--- config.mk ---
export PLATFORM = asap7
export DESIGN_NAME = expansao_chave_flat
export DESIGN_NICKNAME = d
export VERILOG_FILES = /design/src/rtl/expansao_chave_if.sv /design/src/rtl/expansao_chave.sv /design/src/flat_wrapper.sv
export SDC_FILE = /design/constraint.sdc
export NUM_CORES = 1
export LEC_CHECK = 0
export BUFFER_PORTS_ARGS = -buffer_cell BUFx4_ASAP7_75t_R
export CAP_MARGIN = 5
export CORE_UTILIZATION = 62
export CORNER = TC
export CTS_CLUSTER_SIZE = 24
export DETAILED_ROUTE_END_ITERATION = 7
export GPL_TIMING_DRIVEN = 1
export PLACE_DENSITY_LB_ADDON = 0.2
export SLEW_MARGIN = 10
export SYNTH_ARGS = -nofsm -noshare
export SYNTH_HDL_FRONTEND = slang
export SYNTH_SLANG_ARGS = --single-unit
--- constraint.sdc ---
# times in ps, capacitances in fF
create_clock -name clk -period 520 [get_ports clk]
set_input_delay 104 -clock clk [delete_from_list [all_inputs] [get_ports clk]]
set_output_delay 104 -clock clk [all_outputs]
set_load 5 [all_outputs]
--- src/rtl/expansao_chave_if.sv ---
// Handshake/bus interface of the key expander.
//   inicio, chave, saida_pronta            : driven by the master (requester)
//   chave_rodada, rodada, saida_valida,
//   ocupado, fim                           : driven by the slave (expansao_chave)
interface expansao_chave_if;
    logic         inicio;
    logic [127:0] chave;
    logic         saida_pronta;
    logic [127:0] chave_rodada;
    logic [3:0]   rodada;
    logic         saida_valida;
    logic         ocupado;
    logic         fim;

    modport master (
        output inicio, chave, saida_pronta,
        input  chave_rodada, rodada, saida_valida, ocupado, fim
    );

    modport slave (
        input  inicio, chave, saida_pronta,
        output chave_rodada, rodada, saida_valida, ocupado, fim
    );
endinterface

--- src/rtl/expansao_chave.sv ---
// AES-128 key expansion, one round key per accepted transfer.
//   funcaoG       : RotWord + SubWord + Rcon(2^i_rodada) on one 32-bit word (combinational).
//   expansao_chave: clk, rst_n (async active-low), bus (expansao_chave_if.slave).
//                   Emits round keys 0..NUM_RODADAS with a valid/ready handshake and
//                   pulses fim for one cycle after the last key is accepted.
module funcaoG (
    input  logic [31:0] i_palavra,
    input  logic [3:0]  i_rodada,
    output logic [31:0] o_palavra
);
    // AES S-box, entry 0 in the most significant byte.
    localparam logic [2047:0] SBOX = {
        128'h637c777bf26b6fc53001672bfed7ab76,
        128'hca82c97dfa5947f0add4a2af9ca472c0,
        128'hb7fd9326363ff7cc34a5e5f171d83115,
        128'h04c723c31896059a071280e2eb27b275,
        128'h09832c1a1b6e5aa0523bd6b329e32f84,
        128'h53d100ed20fcb15b6acbbe394a4c58cf,
        128'hd0efaafb434d338545f9027f503c9fa8,
        128'h51a3408f929d38f5bcb6da2110fff3d2,
        128'hcd0c13ec5f974417c4a77e3d645d1973,
        128'h60814fdc222a908846eeb814de5e0bdb,
        128'he0323a0a4906245cc2d3ac629195e479,
        128'he7c8376d8dd54ea96c56f4ea657aae08,
        128'hba78252e1ca6b4c6e8dd741f4bbd8b8a,
        128'h703eb5664803f60e613557b986c11d9e,
        128'he1f8981169d98e949b1e87e9ce5528df,
        128'h8ca1890dbfe6426841992d0fb054bb16
    };

    function automatic logic [7:0] sub_byte(input logic [7:0] b);
        // Entry b sits at bit offset 8*(255-b) = {~b, 3'b000}.
        return SBOX[{~b, 3'b000} +: 8];
    endfunction

    function automatic logic [7:0] xtime(input logic [7:0] b);
        return {b[6:0], 1'b0} ^ (b[7] ? 8'h1b : 8'h00);
    endfunction

    logic [31:0] w_rot;
    logic [31:0] w_sub;
    logic [7:0]  w_rcon;

    assign w_rot = {i_palavra[23:0], i_palavra[31:24]};
    assign w_sub = {sub_byte(w_rot[31:24]), sub_byte(w_rot[23:16]),
                    sub_byte(w_rot[15:8]),  sub_byte(w_rot[7:0])};

    // Rcon = 2^i_rodada in GF(2^8).
    always_comb begin
        w_rcon = 8'h01;
        for (int i = 0; i < 15; i++) begin
            if (i < int'(i_rodada)) begin
                w_rcon = xtime(w_rcon);
            end
        end
    end

    assign o_palavra = w_sub ^ {w_rcon, 24'h000000};
endmodule

module expansao_chave #(
    parameter int unsigned NUM_RODADAS = 10
) (
    input  logic               clk,
    input  logic               rst_n,
    expansao_chave_if.slave    bus
);
    localparam logic [3:0] ULTIMA_RODADA = 4'(NUM_RODADAS);

    typedef enum logic [0:0] {OCIOSO, EMITE} estado_t;

    estado_t      r_estado;
    logic [127:0] r_chave;
    logic [3:0]   r_rodada;
    logic         r_valida;
    logic         r_ocupado;
    logic         r_fim;

    logic [31:0]  w_g;
    logic [31:0]  w_n0;
    logic [31:0]  w_n1;
    logic [31:0]  w_n2;
    logic [31:0]  w_n3;
    logic [127:0] w_proxima;

    funcaoG u_funcao_g (
        .i_palavra (r_chave[31:0]),
        .i_rodada  (r_rodada),
        .o_palavra (w_g)
    );

    assign w_n0      = r_chave[127:96] ^ w_g;
    assign w_n1      = r_chave[95:64]  ^ w_n0;
    assign w_n2      = r_chave[63:32]  ^ w_n1;
    assign w_n3      = r_chave[31:0]   ^ w_n2;
    assign w_proxima = {w_n0, w_n1, w_n2, w_n3};

    always_ff @(posedge clk or negedge rst_n) begin
        if (!rst_n) begin
            r_estado  <= OCIOSO;
            r_chave   <= '0;
            r_rodada  <= '0;
            r_valida  <= 1'b0;
            r_ocupado <= 1'b0;
            r_fim     <= 1'b0;
        end else begin
            r_fim <= 1'b0;
            case (r_estado)
                OCIOSO: begin
                    if (bus.inicio) begin
                        r_chave   <= bus.chave;
                        r_rodada  <= 4'd0;
                        r_valida  <= 1'b1;
                        r_ocupado <= 1'b1;
                        r_estado  <= EMITE;
                    end
                end
                EMITE: begin
                    // saida_valida is always 1 here, so ready alone marks a transfer.
                    if (bus.saida_pronta) begin
                        if (r_rodada < ULTIMA_RODADA) begin
                            r_chave  <= w_proxima;
                            r_rodada <= r_rodada + 4'd1;
                        end else begin
                            r_valida  <= 1'b0;
                            r_ocupado <= 1'b0;
                            r_fim     <= 1'b1;
                            r_estado  <= OCIOSO;
                        end
                    end
                end
                default: r_estado <= OCIOSO;
            endcase
        end
    end

    assign bus.chave_rodada = r_chave;
    assign bus.rodada       = r_rodada;
    assign bus.saida_valida = r_valida;
    assign bus.ocupado      = r_ocupado;
    assign bus.fim          = r_fim;
endmodule
--- src/flat_wrapper.sv ---
// flat-port wrapper written by rule: the top's interface ports become plain ports
module expansao_chave_flat 
#(
    parameter int unsigned NUM_RODADAS = 10
)
  (clk, rst_n, bus_inicio, bus_chave, bus_saida_pronta, bus_chave_rodada, bus_rodada, bus_saida_valida, bus_ocupado, bus_fim);
  expansao_chave_if bus_i ();
  input  logic clk;
  input  logic rst_n;
  input wire logic [$bits(bus_i.inicio)-1:0] bus_inicio;
  input wire logic [$bits(bus_i.chave)-1:0] bus_chave;
  input wire logic [$bits(bus_i.saida_pronta)-1:0] bus_saida_pronta;
  output wire logic [$bits(bus_i.chave_rodada)-1:0] bus_chave_rodada;
  output wire logic [$bits(bus_i.rodada)-1:0] bus_rodada;
  output wire logic [$bits(bus_i.saida_valida)-1:0] bus_saida_valida;
  output wire logic [$bits(bus_i.ocupado)-1:0] bus_ocupado;
  output wire logic [$bits(bus_i.fim)-1:0] bus_fim;
  assign bus_i.inicio = bus_inicio;
  assign bus_i.chave = bus_chave;
  assign bus_i.saida_pronta = bus_saida_pronta;
  assign bus_chave_rodada = bus_i.chave_rodada;
  assign bus_rodada = bus_i.rodada;
  assign bus_saida_valida = bus_i.saida_valida;
  assign bus_ocupado = bus_i.ocupado;
  assign bus_fim = bus_i.fim;
  expansao_chave #(.NUM_RODADAS(NUM_RODADAS)) u_core (.clk(clk), .rst_n(rst_n), .bus(bus_i));
endmodule
==> metrics.md, run 1 <==
| Metric | Value |
|---|---|
| Status | finished, violations left |
| Failing checks | setup timing |
| Hold_ws | about 31 ps |
| Mapped Cells | about 3,400 |
| FP Rows | 91 |
| ANT nets after route | 0 |
| Die W | between 20 and 30 um |
| Synth unique cells | 55 |
| Startpoint Class | flip-flop |
| Clk slew on worst S/H paths | approximately 14 ps |
| Root Buffer | BUFx8 |
| Final Max Tran Viols | 0 |
| Share of the synthesized area in the top cell type | 0.135 |
| Reg area | 51.2 um2 |
| Non-Filler Instances | between 3,000 and 4,000 |
| Top-Level Pins | 267 |
| CORE AREA | slightly above 600 um2 |
| Largest net degree at the start of global routing | approximately 100 |
| Critical path arrival | about 600 ps |
| Fin crit period | roughly 550 ps |
| Top-count cell post-synth | AO21x1 |
| Area of the multi-input gates | approximately 280 um2 |
| Synth Register Bits | roughly 140 |
| Required @ worst endpoint | around 580 ps |
| Longest Clk Path Bufs | 2 |
| Sink Count | 135 |
| Iteration-0 DRC count of the detailed router | ~1,800 |
| Ys flop type | DFFASRHQNx1 |
| Drc violations | 0 |
| RSZ-0062 raised after global routing | false |
| Post-CTS sizing | 0 |
| Relative slew margins | 0.322 |
| M2 wire length | approximately 3.4 mm |
| Fin. Hold Viols | 0 |
| Number of buffers added on ports | 266 |
| Dpl hpwl | between 8 and 9 mm |
| WL M3 | ~5.6 mm |
| Setup WS pre-CTS | 41.0 ps |
| Cells after DPL | ~3,700 |
| Avg Cell Area, Syn | 0.112 um2 |
| Post-synth top cells | AO21x1 (420), BUFx2 (327), OA21x2 (260) |
| # Post-CTS Setup Buffers | 0 |
| Starting Density | 0.625 |
| Max-capacitance violation count | 0 |
| Setup ws final | -26.8 ps |
| Synth Warn # | 1 |
| H-Tree Level Count | 4 |
| Worst-skew pair later-pin latency | 88 ps |
| DR WL/cell | approximately 3.2 um |
| Synth Cell Area | 379 um2 |
| TritonCTS clock tree | done |
| M4 WL | about 2.3 mm |
| Sequential share of the synthesized area | 0.135 |
| Placer Congestion | between 0.6 and 0.7 |
| Routed wire length | roughly 12 mm |
| Layout cell share with drive strength beyond 1 | 0.381 |
| Post-synth top area cell | DFFASRHQNx1 |
| Nets | around 3,700 |
| DIE HEIGHT | roughly 27 um |
| Period utilization | 1.05 |
| Die area | slightly above 700 um2 |
| First-pass GRT wire length | around 18 mm |
| Via Count | ~37,000 |
| Setup tns final | -182 ps |
| Worst-path fanout max | 100 |
| Async SR Flop Fraction | 1.00 |
| Post-DR vias/cell | slightly below 10 |
| Flop2flop setup slack | -27 ps |
| Worst setup EP type | flip-flop |
| Total CTS buffers | 17 |
| Area grow syn2layout | 8.38% |
| HP Class | in -> async |
| Total track usage | 0.194 |
| Top post-synthesis cells by area | DFFASRHQNx1 (13%), AO21x1 (9.7%), OA21x2 (7.0%) |
| Detailed Routing Iterations Pass 1 | 5 |
| FMAX | between 1500 and 2000 MHz |
| Hold_buf cts | 0 |
| Clock Skew | roughly 11 ps |
| Vias in the first global route | between 30,000 and 40,000 |
| Type of the worst setup path | reg -> reg |
| Worst slew pin tran | about 220 ps |
| Fillers | 3,242 |
| Remaining global-route overflow | 0 |
| Final setup viols | 13 |
| Diode count | 0 |
## layer usage
layer / GRT usage / share of wire / vias to the layer above
M2: 0.442 / 0.28 / 19038
M3: 0.381 / 0.47 / 4605
M4: 0.0720 / 0.19 / 574
M7: 0 / 0.00017 / -
M5: 0.0527 / 0.047 / 19
M1: - / - / 12597
M6: 0 / 0.00059 / 4
## through the flow
step | instance area (um2) | utilization
3_3_place_gp | 403 | 0.665
3_5_place_dp | 403 | 0.665
4_1_cts | 410 | 0.677
6_report | 411 | 0.678
2_1_floorplan | 385 | -
5_1_grt | 411 | 0.678
## cell usage in the layout, fill, tap and decap left out, types with 47 or more instances in the layout
master         n
OAI21x1       96
AOI21x1       84
AND2x2       150
OR4x1         49
OA21x2       260
DFFASRHQNx1  135
NAND2x1      211
XNOR2x2       81
AO32x1        87
OR3x1        183
AO21x1       420
BUFx4        266
NOR2x1       118
OA211x2      153
AO221x1      105
INVx1        164
BUFx6f        47
AND3x1       170
OR2x2         60
TIEHIx1      135
BUFx3        112
## flip-flops by register name (all words and copies together) (netlist names)
register and count:
u_core.bus.chave_rodada 128, u_core.bus.fim 1, u_core.bus.rodada 4, u_core.bus.saida_valida 1, u_core.r_estado 1
## cell families (layout without fill, tap and decap cells)
family / count (synthesis) / count (layout) / share of synthesized area
flops: 135 / 135 / 0.135
simple gates: 1027 / 1027 / 0.248
compound gates: 1449 / 1449 / 0.441
buf+inv: 618 / 660 / 0.113
fa+ha+maj: 10 / 10 / 0.00346
other cells: 1 / 135 / 0.000115
xor+xnor: 137 / 137 / 0.0589
## final cells by class
| cell class | count | share of cell area |
|---|---|---|
| Clock buffer | 21 | 0.0148 |
| Sequential cell | 135 | 0.125 |
| Multi-Input combinational cell | 2623 | 0.693 |
| Timing Repair Buffer | 442 | 0.116 |
| Tie cell | 135 | 0.0144 |
| Tap cell | 182 | 0.0129 |
| Clock inverter | 11 | 0.00309 |
| Inverter | 186 | 0.0207 |
## worst max-delay path, cell delays in order (launching register included)
cell         delay [ps]
DFFASRHQNx1          74
BUFx24               40
NAND2x1              68
NAND2x1              21
AO21x1               25
AO222x2              43
AO221x1              31
AO32x1               31
XNOR2x2              35
XNOR2x1              31
NAND3x1              22
AND4x1               40
## final timing paths
check	from	endpoint	cells after the start
setup reg to reg	u_core.bus.chave_rodada[18]	u_core.bus.chave_rodada[26]	11
setup / recovery	u_core.bus.chave_rodada[18]	u_core.bus.chave_rodada[26]	11
max in group asynchronous	rst_n	u_core.bus.chave_rodada[52]	3
hold reg to reg	u_core.bus.chave_rodada[116]	u_core.bus.chave_rodada[116]	1
hold / removal	rst_n	u_core.bus.chave_rodada[28]	1
min in group clk	bus_chave[94]	u_core.bus.chave_rodada[94]	3
Power of run 1 is not shown: default switching activity piles up to over one toggle a cycle in this logic, so the estimate is an artifact.
==> run 2, diff against run 1 <==
--- a/config.mk
+++ b/config.mk
@@ -5,13 +5,15 @@
 export SDC_FILE = /design/constraint.sdc
 export NUM_CORES = 1
 export LEC_CHECK = 0
+export ABC_AREA = 1
 export BUFFER_PORTS_ARGS = -buffer_cell BUFx4_ASAP7_75t_R
 export CAP_MARGIN = 5
-export CORE_UTILIZATION = 62
+export CORE_UTILIZATION = 63
 export CORNER = TC
 export CTS_CLUSTER_SIZE = 24
 export DETAILED_ROUTE_END_ITERATION = 7
 export GPL_TIMING_DRIVEN = 1
+export MAX_ROUTING_LAYER = M5
 export PLACE_DENSITY_LB_ADDON = 0.2
 export SLEW_MARGIN = 10
 export SYNTH_ARGS = -nofsm -noshare
==> metrics.md, run 2 <==
| Metric | Value |
|---|---|
| Largest net degree at the start of global routing | 101 (unchanged) |
| Avg Cell Area, Syn | 0.109 um2 (-2.8%) |
| Hold_buf cts | 0 (unchanged) |
| Final core occ | 0.696 (+0.0183) |
| Post-synth top area cell | OAI21x1 |
| Required @ worst endpoint | 579 ps (about the same) |
| R2R Path Start | u_core.bus.chave_rodada[9] |
| Post-DR vias/cell | 8.71 (-12%) |
| TritonCTS clock tree | done |
| M4 WL | 2.55 mm (+10%) |
| FP Rows | 97 (+6.6%) |
| Clk slew on worst S/H paths | 14 ps (about the same) |
| Sink Count | 135 (unchanged) |
| Total CTS buffers | 17 (unchanged) |
| Area grow syn2layout | 9.19% |
| Final setup viols | 0 (-13) |
| Worst slew pin tran | 289 ps (+72.6 ps) |
| Via Count | 39,930 (+8.4%) |
| Root Buffer | BUFx8 |
| HP Class | in -> reg |
| Remaining global-route overflow | 0 (unchanged) |
| Most frequent cells in the layout | OAI21x1 (748), AOI21x1 (697), NAND2x1 (532) |
| Starting Density | 0.637 (+0.0121) |
| H-Tree Level Count | 4 (unchanged) |
| CORE AREA | 690 um2 (+14%) |
| Startpoint Class | flip-flop |
| Crit path from | u_core.bus.chave_rodada[9] |
| RSZ-0062 raised after global routing | true |
| Share of the synthesized area in the top cell type | 0.198 (+0.0633) |
| WL M3 | 6.45 mm (+14%) |
| Dpl hpwl | 10.7 mm (+29%) |
| Clock Skew | 12.2 ps (+1.04 ps) |
| Period utilization | 0.997 (-0.0549) |
| FMAX | 1930 MHz (+5.5%) |
| DR WL/cell | 3.00 um (-6.0%) |
| Relative slew margins | 0.0954 (-0.227) |
| CP max-delay cell | DFFASRHQNx1 |
| Worst-path fanout max | 16 (-84%) |
| Number of flip-flops under the largest register name | 128 (unchanged) |
| ANT nets after route | 0 (unchanged) |
| Final Max Tran Viols | 0 (unchanged) |
| M2 wire length | 4.24 mm (+25%) |
| Routed wire length | 13.7 mm (+15%) |
| DIE HEIGHT | 28.4 um (+6.3%) |
| First-pass GRT wire length | 20.1 mm (+14%) |
| Placer Congestion | 0.835 (+25%) |
| Die area | 808 um2 (+13%) |
| Iteration-0 DRC count of the detailed router | 934 (-48%) |
| Top post-synthesis cells by area | OAI21x1 (20%), AOI21x1 (18%), DFFASRHQNx1 (12%) |
| Synth Warn # | 1 (unchanged) |
| Post-synth top cells | OAI21x1 (748), AOI21x1 (697), NAND2x1 (534) |
| Diode count | 0 (unchanged) |
| Nets | 4,460 (+21%) |
| CP bufs+invs | 2 (+1) |
| Critical path arrival | 577 ps (-30 ps) |
| Async SR Flop Fraction | 1.00 (unchanged) |
| Longest Clk Path Bufs | 2 (unchanged) |
| Synth Cell Area | 440 um2 (+16%) |
| Crit-path cells | BUFx3 -> NOR2x1 -> NAND2x1 -> OAI21x1 -> AOI21x1 -> AOI21x1 -> AOI21x1 -> NAND2x1 -> AOI21x1 -> INVx2 -> NAND3x1 -> AOI21x1 -> OAI21x1 -> AOI21x1 -> OAI21x1 |
| Synth unique cells | 39 (-29%) |
| Worst-skew pair later-pin latency | 89 ps (about the same) |
| Total track usage | 0.261 (+0.0677) |
| Layout cell share with drive strength beyond 1 | 0.185 (-0.196) |
| Commonest non-fill, non-tap cell in the layout | OAI21x1 |
| Hold_sp | bus_chave[49] |
| Post-DP Area | 472 um2 (+17%) |
| Fin crit period | 518 ps (-28.5 ps) |
| Top-count cell post-synth | OAI21x1 |
| Mapped Cells | 4,033 (+19%) |
| DR top layer | M5 |
| Cell family with most CP delay | compound AO/OA/AOI/OAI gates |
| Fin. Hold Viols | 0 (unchanged) |
| Synth Register Bits | 135 (unchanged) |
| Number of buffers added on ports | 266 (unchanged) |
| Detailed Routing Iterations Pass 1 | 6 (+1) |
| Worst setup EP type | flip-flop |
| Max-capacitance violation count | 0 (unchanged) |
| Die W | 28.4 um (+6.3%) |
| Drc violations | 0 (unchanged) |
| Type of the worst setup path | reg -> reg |
| Sequential share of the synthesized area | 0.116 (-0.0187) |
| Top-Level Pins | 267 (unchanged) |
| Finished layout cell area | 480 um2 (+17%) |
| Ys flop type | DFFASRHQNx1 |
| Status | finished clean |
| Most Frequent Cell on Critical Path | AOI21x1 |
| Critical Path Max Stage Delay | 85 ps (+10 ps) |
| Vias in the first global route | 34,068 (+9.1%) |
==> run 2: cell count changes after synthesis, sizes merged, moves of 131 or more <==
cell	before	now
AND3	172	41
INV	186	401
OR3	183	45
NAND2	215	548
OAI21	96	748
AO21	421	185
AOI21	84	697
OA211	153	1
BUF	432	284
NOR2	121	421
==> run 2: final timing paths <==
| path | to | slack (ps) | depth (start not counted) |
|---|---|---|---|
| max in group asynchronous | u_core.bus.chave_rodada[90] | 316 | 2 |
| min in group asynchronous | u_core.bus.chave_rodada[38] | 50 | 1 |
| min | u_core.bus.chave_rodada[49] | 45 | 3 |
| min reg2reg | u_core.bus.chave_rodada[58] | 67 | 1 |
| max | u_core.bus.chave_rodada[23] | 2 | 15 |
| max reg2reg | u_core.bus.chave_rodada[23] | 2 | 15 |
==> run 2: final cells by class <==
cell class                 count  area [um2]
clock inverter                 9       0.744
timing repair buffer         426        45.3
fill                        3903         210
multi-input combinational   3212         345
clock buffer                  23        6.44
inverter                     401        18.5
tap                          243        7.09
tie                          135        5.90
sequential                   135        51.2
==> run 2: stage by stage <==
stage	worst slack [ps]	std cells	TNS, ps	hold slack, ps
final	1.71	4584	0	45.0
after global routing	-1.01	4584	-1.01	41.5
after CTS	3.19	4575	0	41.5
after detailed placement	9.38	4543	0	66.5
after global placement	14.3	4543	0	67.2
after floorplan	86.6	4167	0	61.8
==> run 2: cells by family (layout without fill, tap and decap cells) <==
kind of cell	Yosys count	in the layout	synth area share
compound gates	1928	1928	0.500
simple gates	1269	1269	0.279
buf+inv	685	859	0.0992
flops	135	135	0.116
xor+xnor	15	15	0.00547
other cells	1	135	0.0000994
==> run 2: worst min-delay path, delay by kind of cell <==
family          cells  cell delay (ps)
compound gates      2               22
buf+inv             1               22
==> run 2: repair_timing <==
action                     in CTS  in global routing
gates resized for setup         0                  3
setup buffers                   0                  7
setup endpoints to repair       0                 13
==> run 2: routing by layer <==
metal / vias up / track usage
M7: - / -
M1: 14159 / -
M2: 21232 / 0.460
M4: 458 / 0.0860
M5: 0 / 0.0458
M3: 4081 / 0.391
M6: 0 / -
Power of run 2 is left out for the same reason.
==> run 3, diff against run 2 <==
--- a/config.mk
+++ b/config.mk
@@ -8,7 +8,9 @@
 export ABC_AREA = 1
 export BUFFER_PORTS_ARGS = -buffer_cell BUFx4_ASAP7_75t_R
 export CAP_MARGIN = 5
-export CORE_UTILIZATION = 63
+export CELL_PAD_IN_SITES_DETAIL_PLACEMENT = 0
+export CELL_PAD_IN_SITES_GLOBAL_PLACEMENT = 1
+export CORE_UTILIZATION = 48
 export CORNER = TC
 export CTS_CLUSTER_SIZE = 24
 export DETAILED_ROUTE_END_ITERATION = 7
==> metrics.md, run 3 (synthesized netlist as in run 2, its figures left out) <==
| Metric | Value |
|---|---|
| Placer Congestion | 0.769 (-7.8%) |
| HP Class | in -> async |
| Worst slew pin tran | 233 ps (-56.0 ps) |
| Required @ worst endpoint | 582 ps (+3 ps) |
| Relative slew margins | 0.270 (+0.175) |
| Detailed Routing Iterations Pass 1 | 4 (-2) |
| Worst-skew pair later-pin latency | 85 ps (-4 ps) |
| Most frequent cells in the layout | OAI21x1 (748), AOI21x1 (697), NAND2x1 (534) |
| Area grow syn2layout | 10.5% |
| Diode count | 0 (unchanged) |
| Hold_ws | 20.7 ps (-24.3 ps) |
| Clock Skew | 6.84 ps (-5.36 ps) |
| Routed wire length | 14.9 mm (+8.5%) |
| TritonCTS clock tree | done |
| Die area | 1040 um2 (+29%) |
| First-pass GRT wire length | 21.5 mm (+7.0%) |
| Iteration-0 DRC count of the detailed router | 713 (-24%) |
| Root Buffer | BUFx8 |
| Type of the worst setup path | reg -> reg |
| Remaining global-route overflow | 0 (unchanged) |
| R2R Path Start | u_core.bus.chave_rodada[2] |
| Nets | 4,505 (+1.0%) |
| Layout cell share with drive strength beyond 1 | 0.193 (+0.00790) |
| Sink Count | 135 (unchanged) |
| Final setup viols | 0 (unchanged) |
| FF-to-FF End | u_core.bus.chave_rodada[14] |
| Final Max Tran Viols | 0 (unchanged) |
| CORE AREA | 906 um2 (+31%) |
| Dpl hpwl | 11.8 mm (+10%) |
| Top-Level Pins | 267 (unchanged) |
| Total CTS buffers | 17 (unchanged) |
| RSZ-0062 raised after global routing | false |
| Vias in the first global route | 33,828 (-0.70%) |
| Setup tns final | 0 ps (unchanged) |
| FMAX | 1930 MHz (+0.20%) |
| Number of buffers added on ports | 266 (unchanged) |
| Startpoint Class | flip-flop |
| Die W | 32.3 um (+14%) |
| DR WL/cell | 3.20 um (+6.7%) |
| Largest net degree at the start of global routing | 101 (unchanged) |
| Post-DR vias/cell | 8.53 (-2.1%) |
| Worst-path fanout max | 31 (+15) |
| DIE HEIGHT | 32.3 um (+14%) |
| Fin. Hold Viols | 0 (unchanged) |
| ANT nets after route | 0 (unchanged) |
| Flop2flop setup slack | 3 ps (about the same) |
| Via Count | 39,777 (-0.38%) |
| H-Tree Level Count | 4 (unchanged) |
| Max-capacitance violation count | 0 (unchanged) |
| Longest Clk Path Bufs | 2 (unchanged) |
| Status | finished clean |
| Final core occ | 0.536 (-0.160) |
| Number of flip-flops under the largest register name | 128 (unchanged) |
| Worst Reg-to-Reg Cells | 16 (+1) |
| Critical path arrival | 580 ps (+2 ps) |
| Clk slew on worst S/H paths | 14 ps (about the same) |
| Period utilization | 0.995 (-0.00200) |
| Fin crit period | 517 ps (-1.04 ps) |
| Total track usage | 0.220 (-0.0414) |
| Starting Density | 0.485 (-0.152) |
| FP Rows | 111 (+14%) |
| Worst setup EP type | flip-flop |
| Drc violations | 0 (unchanged) |
| Commonest non-fill, non-tap cell in the layout | OAI21x1 |
-- run 3: routing by layer --
layer,vias up,wire [um],global-route usage
M5,0,459,0.0351
M6,0,0,-
M1,14249,-,-
M3,3246,7030,0.331
M7,-,0,-
M2,21980,5290,0.396
M4,302,2130,0.0626
-- run 3: cell type report --
cell class / count / area [um2]
clock buffer: 23 / 6.50
clock inverter: 9 / 1.33
fill: 5308 / 420
inverter: 401 / 18.5
multi-input combinational: 3212 / 345
sequential: 135 / 51.2
tap: 278 / 8.11
tie: 135 / 5.90
timing repair buffer: 471 / 49.5
-- run 3: critical path, cell delays in order, from the launching register on --
cell         delay [ps]
DFFASRHQNx1          71
BUFx10               42
NAND2x2              45
NOR2x1               37
NOR2x1               35
OAI21x1              16
AOI21x1              20
OAI21x1              18
NOR2x2               30
INVx2                12
AOI21x1              33
NOR2x1               29
NAND2x1              21
AOI21x1              14
OAI21x1              17
AOI21x1              13
OAI21x1              16
-- run 3: stage by stage --
stage / worst slack, ps / instances / instance area, um2
floorplan: 86.6 / 4167 / 446
global placement: 15.8 / 4621 / 477
detailed placement: 12.7 / 4621 / 477
CTS: 8.47 / 4653 / 485
global route: 0.246 / 4664 / 486
finish: 2.75 / 4664 / 486
-- run 3: worst max path at each step --
stage | from | end | cells after the start
2_1_floorplan | u_core.bus.chave_rodada[1] | u_core.bus.chave_rodada[14] | 16
3_5_place_dp | u_core.bus.chave_rodada[0] | u_core.bus.chave_rodada[14] | 16
4_1_cts | u_core.bus.chave_rodada[0] | u_core.bus.chave_rodada[14] | 16
6_report | u_core.bus.chave_rodada[2] | u_core.bus.chave_rodada[14] | 16
5_1_grt | u_core.bus.chave_rodada[26] | u_core.bus.chave_rodada[2] | 15
3_3_place_gp | u_core.bus.chave_rodada[10] | u_core.bus.chave_rodada[21] | 14
-- run 3: repair_timing --
| item | in CTS | in global routing |
|---|---|---|
| setup endpoints to repair | 0 | 10 |
| hold buffers | 0 | 0 |
| gates resized for setup | 0 | 1 |
| setup buffers | 0 | 10 |
Power of run 3 is left out for the same reason.
